==> config.mk <==
export PLATFORM = asap7
export DESIGN_NAME = alu_share_arbiter
export DESIGN_NICKNAME = d
export VERILOG_FILES = /design/src/rtl/alu_share_arbiter.sv
export SDC_FILE = /design/constraint.sdc
export NUM_CORES = 1
export LEC_CHECK = 0
export BUFFER_PORTS_ARGS = -buffer_cell BUFx3_ASAP7_75t_R
export CELL_PAD_IN_SITES_DETAIL_PLACEMENT = 1
export CELL_PAD_IN_SITES_GLOBAL_PLACEMENT = 2
export CORE_MARGIN = 0.75
export CORE_UTILIZATION = 36
export CORNER = BC
export DETAILED_ROUTE_END_ITERATION = 7
export GPL_TIMING_DRIVEN = 0
export PLACE_DENSITY = 0.83
export SYNTH_ARGS = -nofsm -noshare
export SYNTH_HDL_FRONTEND = slang
export SYNTH_SLANG_ARGS = --single-unit
==> constraint.sdc <==
# times in ps, capacitances in fF
create_clock -name clk -period 1240 [get_ports clk]
set_clock_uncertainty 5 [all_clocks]
set_input_delay 248 -clock clk [delete_from_list [all_inputs] [get_ports clk]]
set_output_delay 248 -clock clk [all_outputs]
set_load 3 [all_outputs]
==> src/rtl/alu_share_arbiter.sv <==
// Round-robin arbiter that lets two requesters share one registered ALU.
// One operation is in flight at a time: accept, execute for one cycle, then hold the result until it is consumed.
module alu_share_arbiter #(
    parameter int WIDTH = 32
) (
    input  logic             clk,
    input  logic             rst_n,
    input  logic             req0_valid,
    output logic             req0_ready,
    input  logic [WIDTH-1:0] req0_a,
    input  logic [WIDTH-1:0] req0_b,
    input  logic [2:0]       req0_op,
    output logic             resp0_valid,
    output logic [WIDTH-1:0] resp0_data,
    input  logic             resp0_ready,
    input  logic             req1_valid,
    output logic             req1_ready,
    input  logic [WIDTH-1:0] req1_a,
    input  logic [WIDTH-1:0] req1_b,
    input  logic [2:0]       req1_op,
    output logic             resp1_valid,
    output logic [WIDTH-1:0] resp1_data,
    input  logic             resp1_ready,
    output logic             busy
);

    typedef enum logic [1:0] {IDLE, EXEC, RESP} state_t;

    state_t           state;
    logic             gnt;
    logic             prio;
    logic [WIDTH-1:0] a_q;
    logic [WIDTH-1:0] b_q;
    logic [2:0]       op_q;
    logic [WIDTH-1:0] res_q;

    logic             sel;
    logic             accept;
    logic             resp_done;
    logic             shamt_oob;
    logic [WIDTH-1:0] alu_res;

    logic [1:0]       req_valid;
    logic [1:0]       req_rdy;
    logic [1:0]       resp_vld;
    logic [1:0]       resp_rdy;
    logic [WIDTH-1:0] resp_dat [2];

    assign req_valid = {req1_valid, req0_valid};
    assign resp_rdy  = {resp1_ready, resp0_ready};

    // A lone requester wins outright; a tie goes to the favoured one.
    always_comb begin
        sel = 1'b0;
        if (req0_valid && req1_valid)
            sel = prio;
        else if (req1_valid)
            sel = 1'b1;
    end

    genvar gi;
    generate
        for (gi = 0; gi < 2; gi++) begin : g_port
            assign req_rdy[gi]  = rst_n && (state == IDLE) && req_valid[gi] && (sel == 1'(gi));
            assign resp_vld[gi] = (state == RESP) && (gnt == 1'(gi));
            assign resp_dat[gi] = resp_vld[gi] ? res_q : '0;
        end
    endgenerate

    assign req0_ready  = req_rdy[0];
    assign req1_ready  = req_rdy[1];
    assign resp0_valid = resp_vld[0];
    assign resp1_valid = resp_vld[1];
    assign resp0_data  = resp_dat[0];
    assign resp1_data  = resp_dat[1];
    assign busy        = (state != IDLE);

    assign accept    = |req_rdy;
    assign resp_done = resp_rdy[gnt];

    // Shift amounts of WIDTH or more saturate instead of relying on operator semantics.
    assign shamt_oob = (b_q >= WIDTH'(WIDTH));

    always_comb begin
        alu_res = '0;
        case (op_q)
            3'd0:    alu_res = a_q + b_q;
            3'd1:    alu_res = a_q - b_q;
            3'd2:    alu_res = a_q & b_q;
            3'd3:    alu_res = a_q | b_q;
            3'd4:    alu_res = shamt_oob ? '0 : (a_q >> b_q);
            3'd5:    alu_res = shamt_oob ? {WIDTH{a_q[WIDTH-1]}} : WIDTH'($signed(a_q) >>> b_q);
            default: alu_res = '0;
        endcase
    end

    always_ff @(posedge clk or negedge rst_n) begin
        if (!rst_n) begin
            state <= IDLE;
            gnt   <= 1'b0;
            prio  <= 1'b0;
            a_q   <= '0;
            b_q   <= '0;
            op_q  <= '0;
            res_q <= '0;
        end else begin
            case (state)
                IDLE: begin
                    if (accept) begin
                        a_q   <= sel ? req1_a  : req0_a;
                        b_q   <= sel ? req1_b  : req0_b;
                        op_q  <= sel ? req1_op : req0_op;
                        gnt   <= sel;
                        state <= EXEC;
                    end
                end
                EXEC: begin
                    res_q <= alu_res;
                    state <= RESP;
                end
                RESP: begin
                    // Priority flips only when a response is actually consumed.
                    if (resp_done) begin
                        prio  <= ~gnt;
                        state <= IDLE;
                    end
                end
                default: state <= IDLE;
            endcase
        end
    end

endmodule
==> out/qor.txt, run 1 <==
FINISH
------------------------------------------------------------------------------------------
Core occupancy in the finished layout .......................................        42.1%
Most frequent cells in the layout ........................................... BUFx3, AO21x1, AND2x2
Number of antenna diodes ....................................................            0
Leading cell type in the layout, fill and taps excluded .....................        BUFx3
Area growth from synthesis to layout ........................................        16.0%
Area of all placed cells without fillers ....................................      224 um2
Total Nets Final ............................................................         2146
Ratio of cells with drive above 1 in the final layout .......................        47.5%
Non-filler cells in the finished layout .....................................         2178

DRT
------------------------------------------------------------------------------------------
Total wire length after detailed routing ....................................      6990 um
Post-detailed-route DRC marker count ........................................            0
Post-detailed-route via-to-cell ratio .......................................         8.11
Antenna-violating nets left .................................................            0
Number of DRC markers after the initial detailed-route iteration ............          371
Overall via count from detail_route .........................................        17700
Detailed-route wire length per cell .........................................      3.21 um
First-pass DRT Iterations ...................................................            5

SYNTHESIS
------------------------------------------------------------------------------------------
Sequential-to-total area share from yosys stat ..............................        20.3%
Top flip-flop cell by instance count after synthesis ........................  DFFASRHQNx1
Area contributors post-synth ................................................ DFFASRHQNx1, AO21x1, OA21x2
Area share of the leading cell type in the synthesized netlist ..............        20.3%
Simple-Gate Fraction of Synth Area ..........................................        29.4%
Cell taking the most area after synthesis ...................................  DFFASRHQNx1
Number of instances in the synthesized netlist ..............................         1682
Share of the synthesized area in compound gates (AO/OA/AOI/OAI) .............        31.1%
Adder and majority gate portion of the synthesized area .....................        3.71%
Fraction of synthesized cell area in xor and xnor cells .....................        6.69%
Share of flip-flops with an asynchronous set or reset .......................         100%
Unique cell type count in the Yosys netlist .................................           48
Combinational family with the most area after synthesis ..................... compound AO/OA/AOI/OAI gates
Post-synthesis average cell area ............................................    0.115 um2
Synthesized area ............................................................      193 um2
FF+latch count, synth .......................................................          103
Synthesis Warnings ..........................................................            1

FLOORPLANNING
------------------------------------------------------------------------------------------
I/O pin count ...............................................................          209
Horizontal die dimension ....................................................      24.6 um
Total die area ..............................................................      607 um2
Vert. Die Dim ...............................................................      24.6 um
Area inside the core boundary ...............................................      530 um2
Number of placement rows ....................................................           85
Initial cell density of the core ............................................        36.3%

RUN
------------------------------------------------------------------------------------------
Maxcap violations ...........................................................            0

WORST SETUP PATH
------------------------------------------------------------------------------------------
Endpoint arrival time on the critical path ..................................       411 ps
Critical Path RT ............................................................       987 ps
Critical Path Start Type ....................................................    input pin
Start-to-end type of the worst setup path ...................................       in2out
Worst-path fanout max .......................................................           10
Type of element capturing the critical path .................................   output pin

STA
------------------------------------------------------------------------------------------
# setup viols final .........................................................            0
Post-route worst hold slack .................................................      39.3 ps
Setup repair after global routing missed its margin .........................           no
Rel. slew slack .............................................................        71.0%
Setup TNS Final .............................................................         0 ps
Final count of pins violating max slew ......................................            0
Hold Violations, Final ......................................................            0
Pin slew with the least headroom to its limit ...............................      92.6 ps
Clock period minus worst slack ..............................................       664 ps
Fmax ........................................................................     1.51 GHz
Final worst path period share ...............................................        53.5%

POWER AND IR DROP
------------------------------------------------------------------------------------------
Power density over the cells ................................................  9490 nW/um2
Max IR drop VDD .............................................................      2.39 mV
Leakage power of the design .................................................       144 nW

CLOCK TREE
------------------------------------------------------------------------------------------
TritonCTS clock tree ........................................................         done
CTS-repair resized insts ....................................................            0
Root Driver .................................................................        BUFx8
H-Tree Level Count ..........................................................            3
Clock edge transition at the registers on the reported setup and hold paths .        15 ps
Number of buffers inserted for hold repair after clock tree synthesis .......            0
CTS Buffer Depth ............................................................            2
Clock sink count ............................................................          103
Total clock buffers created by CTS ..........................................            9
Post-CTS setup repair buffer count ..........................................            0
Worst-Skew Late Latency .....................................................        47 ps

HOLD PATH
------------------------------------------------------------------------------------------
Worst Hold Class ............................................................      reg2reg

GLOBAL ROUTING
------------------------------------------------------------------------------------------
Maximum number of pins on one net before global-route repair ................           51
Grt ovf .....................................................................            0
Overall fraction of global-route tracks in use ..............................        13.6%
First-pass GRT wire length ..................................................      9950 um
Vias in the first global route ..............................................        15900

PLACE
------------------------------------------------------------------------------------------
Placed instance count .......................................................         2164
Placed instance area ........................................................      221 um2
Global placer's final weighted congestion ...................................        0.654
HPWL reported at the end of detailed placement ..............................      5970 um
PortBufs ....................................................................          208

OUTCOME
------------------------------------------------------------------------------------------
Run status .................................................................. finished, final reports clean

-- cell usage after synthesis, drive strengths merged (2+ instances only) --
library cell and count:
OA211 96, OR3 73, AO221 15, MAJ 53
OR4 23, NOR2 79, OAI21 36, AND4 28
NAND3 6, AND5 9, OA22 9, XNOR2 57
AOI21 57, AO21 150, INV 124, OA21 127
AO31 2, AND3 84, AOI211 4, OAI22 4
AOI22 4, OR2 47, XOR2 23, AO22 5
OA221 2, OA31 7, BUF 153, AO32 23
AND2 150, NAND2 118, NOR3 5, DFFASRHQN 103
-- report_power, final --
| group | switching [W] | internal, W | leakage, nW |
|---|---|---|---|
| Clock | 0.0000437 | 0.0000515 | 2.21 |
| Combinational | 0.000894 | 0.000830 | 129 |
| Sequential | 0.0000763 | 0.000227 | 12.5 |
| Total | 0.00101 | 0.00111 | 144 |
-- metrics by stage --
stage | setup WS (ps) | power (W)
finish | 576 | 0.00212
global route | 568 | 0.00218
CTS | 572 | 0.00211
detailed placement | 573 | 0.00201
global placement | 555 | 0.00200
floorplan | 617 | 0.00172
-- state kept, by name, summed over array words and instances (netlist names) --
name	cells
state	2
res_q	32
gnt	1
b_q	32
a_q	32
prio	1
op_q	3
-- kinds of logic after synthesis --
kind of cell	count (synthesis)
AND/OR/NAND/NOR	623
AO/OA/AOI/OAI	544
buffers and inverters	277
flip-flops	103
XOR/XNOR	80
adder cells (fa/ha/maj)	54
other	1
-- final timing paths --
path / to / cells past startpoint / slack [ps] / start
max in group asynchronous: a_q[14] / 2 / 957 / rst_n
hold reg to reg: res_q[10] / 1 / 39 / res_q[10]
min in group asynchronous: a_q[11] / 1 / 199 / rst_n
hold / removal: res_q[10] / 1 / 39 / res_q[10]
setup / recovery: req0_ready / 8 / 576 / req1_valid
setup reg to reg: res_q[28] / 17 / 771 / b_q[0]
-- final cells by class --
cell class	count	area [um2]
Fill cell	3584	307
Multi-Input combinational cell	1301	137
Sequential cell	103	39.0
Timing Repair Buffer	210	18.8
Buffer	153	11.6
Inverter	124	5.44
Tap cell	170	4.96
Tie cell	103	4.51
Clock buffer	13	2.39
Clock inverter	1	0.102
-- worst max-delay path, cell delays in order --
cell and delay [ps]:
BUFx3 11, INVx1 9, AO21x1 17, BUFx2 26
BUFx2 31, BUFx2 28, AND3x1 21, BUFx3 15
-- per-layer routing --
metal  global-route usage, %  up-vias  wire, um
M5                      3.76        0       275
M6                         0        0         0
M1                         -     6417         -
M2                      31.2     9836      2690
M4                      4.37      160       774
M3                      26.8     1251      3250
M7                         0        -         0
Power figures use the tool's default switching activity.
==> run 2, diff against run 1 <==
ABC_AREA = 1   (was unset)
CORE_UTILIZATION = 34   (was 36)
PLACE_DENSITY = 0.82   (was 0.83)
clock period = 610 ps   (was 1240 ps; I/O delays follow)
==> out/qor.txt, run 2 <==
OUTCOME
------------------------------------------------------------------------------------------
Run status .................................................................. finished, final reports clean

DRT
------------------------------------------------------------------------------------------
Detailed-route wire length per cell .........................................      2.89 um
First-pass DRT Iterations ...................................................            4
Antenna-violating nets left .................................................            0
Post-detailed-route via-to-cell ratio .......................................         7.46
Total wire length after detailed routing ....................................      7960 um
Overall via count from detail_route .........................................        20500
Post-detailed-route DRC marker count ........................................            0
Number of DRC markers after the initial detailed-route iteration ............          225

WORST SETUP PATH
------------------------------------------------------------------------------------------
Slowest stage cell on the critical path .....................................       AND3x1
Reg2reg setup slack .........................................................       207 ps
Critical Path RT ............................................................       483 ps
Worst-path fanout max .......................................................           43
Delay contributed by the slowest stage of the critical path .................        39 ps
Type of element capturing the critical path .................................   output pin
Cells traversed along the worst timing path ................................. BUFx3, BUFx16f, AND3x1, AND2x2, BUFx3
Start-to-end type of the worst setup path ...................................       in2out
Critical Path Start Type ....................................................    input pin
R2R cell count ..............................................................           17
CP Launch Point .............................................................        rst_n
Endpoint arrival time on the critical path ..................................       306 ps
Worst reg2reg endpoint ......................................................    res_q[31]
Critical R2R Launch .........................................................      op_q[2]
Worst setup path endpoint ...................................................   req1_ready
Cell type with the highest occurrence count on the critical path ............        BUFx3

FLOORPLANNING
------------------------------------------------------------------------------------------
Initial cell density of the core ............................................        34.2%
Area inside the core boundary ...............................................      689 um2
Horizontal die dimension ....................................................      27.8 um
Vert. Die Dim ...............................................................      27.8 um
Number of placement rows ....................................................           97
Total die area ..............................................................      774 um2
I/O pin count ...............................................................          209

CLOCK TREE
------------------------------------------------------------------------------------------
Number of buffers inserted for hold repair after clock tree synthesis .......            0
TritonCTS clock tree ........................................................         done
CTS-repair resized insts ....................................................            0
Clock edge transition at the registers on the reported setup and hold paths .        15 ps
CTS Buffer Depth ............................................................            2
Clock sink count ............................................................          103
Root Driver .................................................................        BUFx8
Total clock buffers created by CTS ..........................................            9
Worst-Skew Late Latency .....................................................        48 ps
H-Tree Level Count ..........................................................            3
Post-CTS setup repair buffer count ..........................................            0

STA
------------------------------------------------------------------------------------------
Setup TNS Final .............................................................         0 ps
Setup repair after global routing missed its margin .........................           no
Final worst path period share ...............................................        70.9%
Slack of the critical path ..................................................       177 ps
Post-route worst hold slack .................................................      37.1 ps
Clock period minus worst slack ..............................................       433 ps
# setup viols final .........................................................            0
Pin slew with the least headroom to its limit ...............................       125 ps
Final count of pins violating max slew ......................................            0
Hold Violations, Final ......................................................            0
Rel. slew slack .............................................................        61.1%
Fmax ........................................................................     2.31 GHz

SYNTHESIS
------------------------------------------------------------------------------------------
Sequential-to-total area share from yosys stat ..............................        16.6%
Synthesized area ............................................................      235 um2
Synthesis Warnings ..........................................................            1
Top flip-flop cell by instance count after synthesis ........................  DFFASRHQNx1
Post-synthesis average cell area ............................................    0.108 um2
Top-count cell post-synth ...................................................       NOR2x1
Area share of the leading cell type in the synthesized netlist ..............        16.6%
Unique cell type count in the Yosys netlist .................................           40
Area contributors post-synth ................................................ DFFASRHQNx1, NOR2x1, AOI21x1
Number of instances in the synthesized netlist ..............................         2182
FF+latch count, synth .......................................................          103
Cell taking the most area after synthesis ...................................  DFFASRHQNx1
Share of flip-flops with an asynchronous set or reset .......................         100%
Top cells by count, synth ................................................... NOR2x1, NAND2x1, AO21x1

PLACE
------------------------------------------------------------------------------------------
Worst slack after detailed placement ........................................       191 ps
Global placer's final weighted congestion ...................................        0.643
Placed instance area ........................................................      266 um2
PortBufs ....................................................................          208
HPWL reported at the end of detailed placement ..............................      7030 um

FINISH
------------------------------------------------------------------------------------------
Leading registers by flop count ............................................. a_q (32), b_q (32), res_q (32)
Area growth from synthesis to layout ........................................        14.1%
Most frequent cells in the layout ........................................... NOR2x1, NAND2x1, AO21x1
Total Nets Final ............................................................         2646
Ratio of cells with drive above 1 in the final layout .......................        26.3%
Leading cell type in the layout, fill and taps excluded .....................       NOR2x1
Area of all placed cells without fillers ....................................      269 um2
Number of antenna diodes ....................................................            0
Final-layout fill cell count ................................................         4743

GLOBAL ROUTING
------------------------------------------------------------------------------------------
Overall fraction of global-route tracks in use ..............................        12.4%
First-pass GRT wire length ..................................................     11600 um
Grt ovf .....................................................................            0
Maximum number of pins on one net before global-route repair ................           44
Vias in the first global route ..............................................        18800

RUN
------------------------------------------------------------------------------------------
Maxcap violations ...........................................................            0

POWER AND IR DROP
------------------------------------------------------------------------------------------
Combinational power share ...................................................        84.2%
Net switching power figure ..................................................    0.00287 W
Leakage power of the design .................................................       157 nW
Net Sw Frac .................................................................        59.9%
Internal portion of total power .............................................    0.00192 W
Overall power consumption ...................................................    0.00480 W
Part of the total power dissipated in sequential elements ...................        11.9%
Power density over the cells ................................................ 17900 nW/um2
Clock network fraction of design power ......................................         3.9%
Max IR drop VDD .............................................................      4.35 mV

HOLD PATH
------------------------------------------------------------------------------------------
Worst Hold Class ............................................................      reg2reg
Worst hold path cell count ..................................................            1

-- run 2: cell types whose count changed after synthesis, moves of 40 or more --
cell / delta
OAI21x1: +163
AO21x1: +92
OA211x2: -92
XNOR2x2: -53
NAND2x1: +146
OR3x1: -73
INVx1: +91
OR2x2: -40
AOI21x1: +162
NOR2x1: +235
OA21x2: -80
-- run 2: kinds of logic after synthesis --
kind of cell,after synthesis,synth area share [%]
AO/OA/AOI/OAI,736,33.6
XOR/XNOR,39,2.67
adder cells (fa/ha/maj),32,1.81
buffers and inverters,366,8.93
flip-flops,103,16.6
other,1,0.0186
AND/OR/NAND/NOR,905,36.4
-- run 2: layout make-up --
type                            count  area [um2]  share of cell area (%)
Tie cell                          103        4.51                    1.68
Clock inverter                      6        1.08                   0.402
Tap cell                          243        7.09                    2.64
Sequential cell                   103        39.0                    14.5
Buffer                            139        10.9                    4.05
Timing Repair Buffer              210        18.8                    7.01
Multi-Input combinational cell   1712         175                    65.3
Clock buffer                       10        1.65                   0.613
Inverter                          227        10.1                    3.77
-- run 2: power groups by stage --
stage / Combinational [W] / Sequential (W) / Clock, W
6_report: 0.00404 / 0.000570 / 0.000185
5_1_grt: 0.00419 / 0.000577 / 0.000196
4_1_cts: 0.00402 / 0.000568 / 0.000188
3_5_place_dp: 0.00401 / 0.000575 / 0
3_3_place_gp: 0.00397 / 0.000573 / 0
2_1_floorplan: 0.00339 / 0.000546 / 0
-- run 2: routing by layer --
metal	track usage, %	wire length, um
M5	1.68	138
M7	0	0
M2	30.1	3160
M6	0	2
M4	3.53	851
M3	25.0	3810
-- run 2: through the flow --
| stage | util, % | instances |
|---|---|---|
| 6_report | 39.0 | 2753 |
| 3_3_place_gp | 38.5 | 2735 |
| 4_1_cts | 39.0 | 2753 |
| 2_1_floorplan | - | 2284 |
| 3_5_place_dp | 38.6 | 2737 |
| 5_1_grt | 39.0 | 2753 |
-- run 2: worst min-delay path by stage --
stage / slack (ps) / endpoint / from
after detailed placement: 37 / res_q[17] / res_q[17]
after global placement: 36 / res_q[19] / res_q[19]
final: 37 / res_q[17] / res_q[17]
after CTS: 37 / res_q[17] / res_q[17]
after global routing: 39 / res_q[19] / res_q[19]
after floorplan: 33 / res_q[17] / res_q[17]
-- run 2: worst max-delay path: cells and delay by family --
family | cells | cell delay [ps]
AND/OR/NAND/NOR | 2 | 67
buffers and inverters | 3 | 73
==> run 3, diff against run 2 <==
CORE_UTILIZATION = 36   (was 34)
PLACE_DENSITY = 0.83   (was 0.82)
clock period = 450 ps   (was 610 ps; I/O delays follow)
==> out/qor.txt, run 3 (synthesized netlist as in run 2, its figures left out) <==
DRT
------------------------------------------------------------------------------------------
Post-detailed-route DRC marker count ........................................            0
Number of DRC markers after the initial detailed-route iteration ............          335
Post-detailed-route via-to-cell ratio .......................................         7.45
Antenna-violating nets left .................................................            0
Overall via count from detail_route .........................................        20500
Total wire length after detailed routing ....................................      7900 um
First-pass DRT Iterations ...................................................            4
Detailed-route wire length per cell .........................................      2.88 um

GLOBAL ROUTING
------------------------------------------------------------------------------------------
Overall fraction of global-route tracks in use ..............................        12.9%
Busiest grt layer ...........................................................           M2
M4 usage ....................................................................        3.82%
Grt ovf .....................................................................            0
First-pass GRT wire length ..................................................     11500 um
Routing usage on M2 .........................................................        30.5%
Maximum number of pins on one net before global-route repair ................           59
M3 layer usage reported by global route .....................................        26.6%
Vias in the first global route ..............................................        18700

WORST SETUP PATH
------------------------------------------------------------------------------------------
Cells traversed along the worst timing path ................................. AND2x4, NAND2x2, BUFx6f, OAI21x1, NAND2x2, NOR2x1, NAND2x1, NAND3x1, NAND2x2, NOR2x1, NAND2x1, NOR2x1, NAND2x1, NAND2x1, NOR3x1, OAI21x1, AOI21x1
Critical Path RT ............................................................       476 ps
Crit path buffers/inverters .................................................            1
Slowest stage cell on the critical path .....................................  DFFASRHQNx1
Critical Path Start Type ....................................................     register
Top delay family on crit path ............................................... simple AND/OR/NAND/NOR gates
Worst-path fanout max .......................................................           10
Delay contributed by the slowest stage of the critical path .................        61 ps
Endpoint arrival time on the critical path ..................................       428 ps
Type of element capturing the critical path .................................     register
Start-to-end type of the worst setup path ...................................      reg2reg
Cell type with the highest occurrence count on the critical path ............      NAND2x1

FINISH
------------------------------------------------------------------------------------------
Leading cell type in the layout, fill and taps excluded .....................       NOR2x1
Multi-input logic area ......................................................      175 um2
Ratio of cells with drive above 1 in the final layout .......................        26.3%
Sequential cell area ........................................................     39.0 um2
Leading registers by flop count ............................................. a_q (32), b_q (32), res_q (32)
Number of antenna diodes ....................................................            0
Total Nets Final ............................................................         2645
Core occupancy in the finished layout .......................................        41.4%
Most frequent cells in the layout ........................................... NOR2x1, NAND2x1, AO21x1
Area growth from synthesis to layout ........................................        13.9%
Final-layout fill cell count ................................................         4572

STA
------------------------------------------------------------------------------------------
Rel. slew slack .............................................................        38.4%
Hold Violations, Final ......................................................            0
Final count of pins violating max slew ......................................            0
Pin slew with the least headroom to its limit ...............................       197 ps
Fmax ........................................................................     2.49 GHz
Post-route worst hold slack .................................................      36.6 ps
Setup TNS Final .............................................................         0 ps
# setup viols final .........................................................            0
Setup repair after global routing missed its margin .........................           no
Final worst path period share ...............................................        89.4%
Clock period minus worst slack ..............................................       402 ps

FLOORPLANNING
------------------------------------------------------------------------------------------
Initial cell density of the core ............................................        36.3%
Total die area ..............................................................      733 um2
Horizontal die dimension ....................................................      27.1 um
I/O pin count ...............................................................          209
Vert. Die Dim ...............................................................      27.1 um
Area inside the core boundary ...............................................      648 um2
Number of placement rows ....................................................           94

RUN
------------------------------------------------------------------------------------------
Maxcap violations ...........................................................            0

POWER AND IR DROP
------------------------------------------------------------------------------------------
Leakage power of the design .................................................       156 nW
Power density over the cells ................................................ 24100 nW/um2
Max IR drop VDD .............................................................      6.44 mV

CLOCK TREE
------------------------------------------------------------------------------------------
Number of buffers inserted for hold repair after clock tree synthesis .......            0
CTS-repair resized insts ....................................................            0
Root Driver .................................................................        BUFx8
Worst-Skew Late Latency .....................................................        49 ps
TritonCTS clock tree ........................................................         done
Clock sink count ............................................................          103
H-Tree Level Count ..........................................................            3
Post-CTS setup repair buffer count ..........................................            0
CTS Buffer Depth ............................................................            2
Total clock buffers created by CTS ..........................................            9
Clock edge transition at the registers on the reported setup and hold paths .        18 ps

PLACE
------------------------------------------------------------------------------------------
HPWL reported at the end of detailed placement ..............................      6950 um
PortBufs ....................................................................          208
Global placer's final weighted congestion ...................................        0.644

HOLD PATH
------------------------------------------------------------------------------------------
Worst Hold Class ............................................................      reg2reg

OUTCOME
------------------------------------------------------------------------------------------
Run status .................................................................. finished, final reports clean

-- run 3: worst reg2reg max path: stages (launching register included) --
cell and delay [ps]:
DFFASRHQNx1 61, AND2x4 31, NAND2x2 18, BUFx6f 21, OAI21x1 28, NAND2x2 43, NOR2x1 19, NAND2x1 17
NAND3x1 22, NAND2x2 21, NOR2x1 16, NAND2x1 17, NOR2x1 12, NAND2x1 10, NAND2x1 9, NOR3x1 10
OAI21x1 12, AOI21x1 13
-- run 3: area by class of cell --
type	count	share of cell area, %
multi-input cells	1712	65.4
flip-flops and latches	103	14.6
repair buffers	209	6.90
plain buffers	139	4.06
inverters	227	3.78
well taps	236	2.57
tie cells	103	1.68
clock buffers	10	0.614
clock inverters	6	0.462
-- run 3: power by group --
part	internal, W	leakage (nW)	switching, W	total (W)
logic	0.00191	142	0.00355	0.00546
registers	0.000592	11.9	0.000180	0.000773
clock network	0.000104	1.90	0.000140	0.000244
-- run 3: worst paths after layout --
check                               start   endpoint  slack (ps)  cells past startpoint
worst min register to register  res_q[17]  res_q[17]          37                      1
worst max register to register    op_q[2]  res_q[31]          48                     17
worst min-delay path            res_q[17]  res_q[17]          37                      1
min in group asynchronous           rst_n    b_q[29]          37                      1
worst max-delay path              op_q[2]  res_q[31]          48                     17
max in group asynchronous           rst_n     b_q[6]         326                      2
-- run 3: metal layers --
layer / vias up / wire, um
M1: 7704 / -
M2: 11500 / 3100
M3: 1165 / 3850
M4: 85 / 829
M5: 4 / 117
M6: 0 / 1
M7: - / 0
-- run 3: stage by stage --
step | area (um2) | instances | setup WS (ps) | power, W
6_report | 268 | 2745 | 47.7 | 0.00648
5_1_grt | 268 | 2745 | 37.5 | 0.00670
4_1_cts | 268 | 2745 | 54.9 | 0.00646
3_5_place_dp | 265 | 2729 | 60.4 | 0.00621
3_3_place_gp | 265 | 2728 | 30.7 | 0.00616
2_1_floorplan | 240 | 2284 | 111 | 0.00534
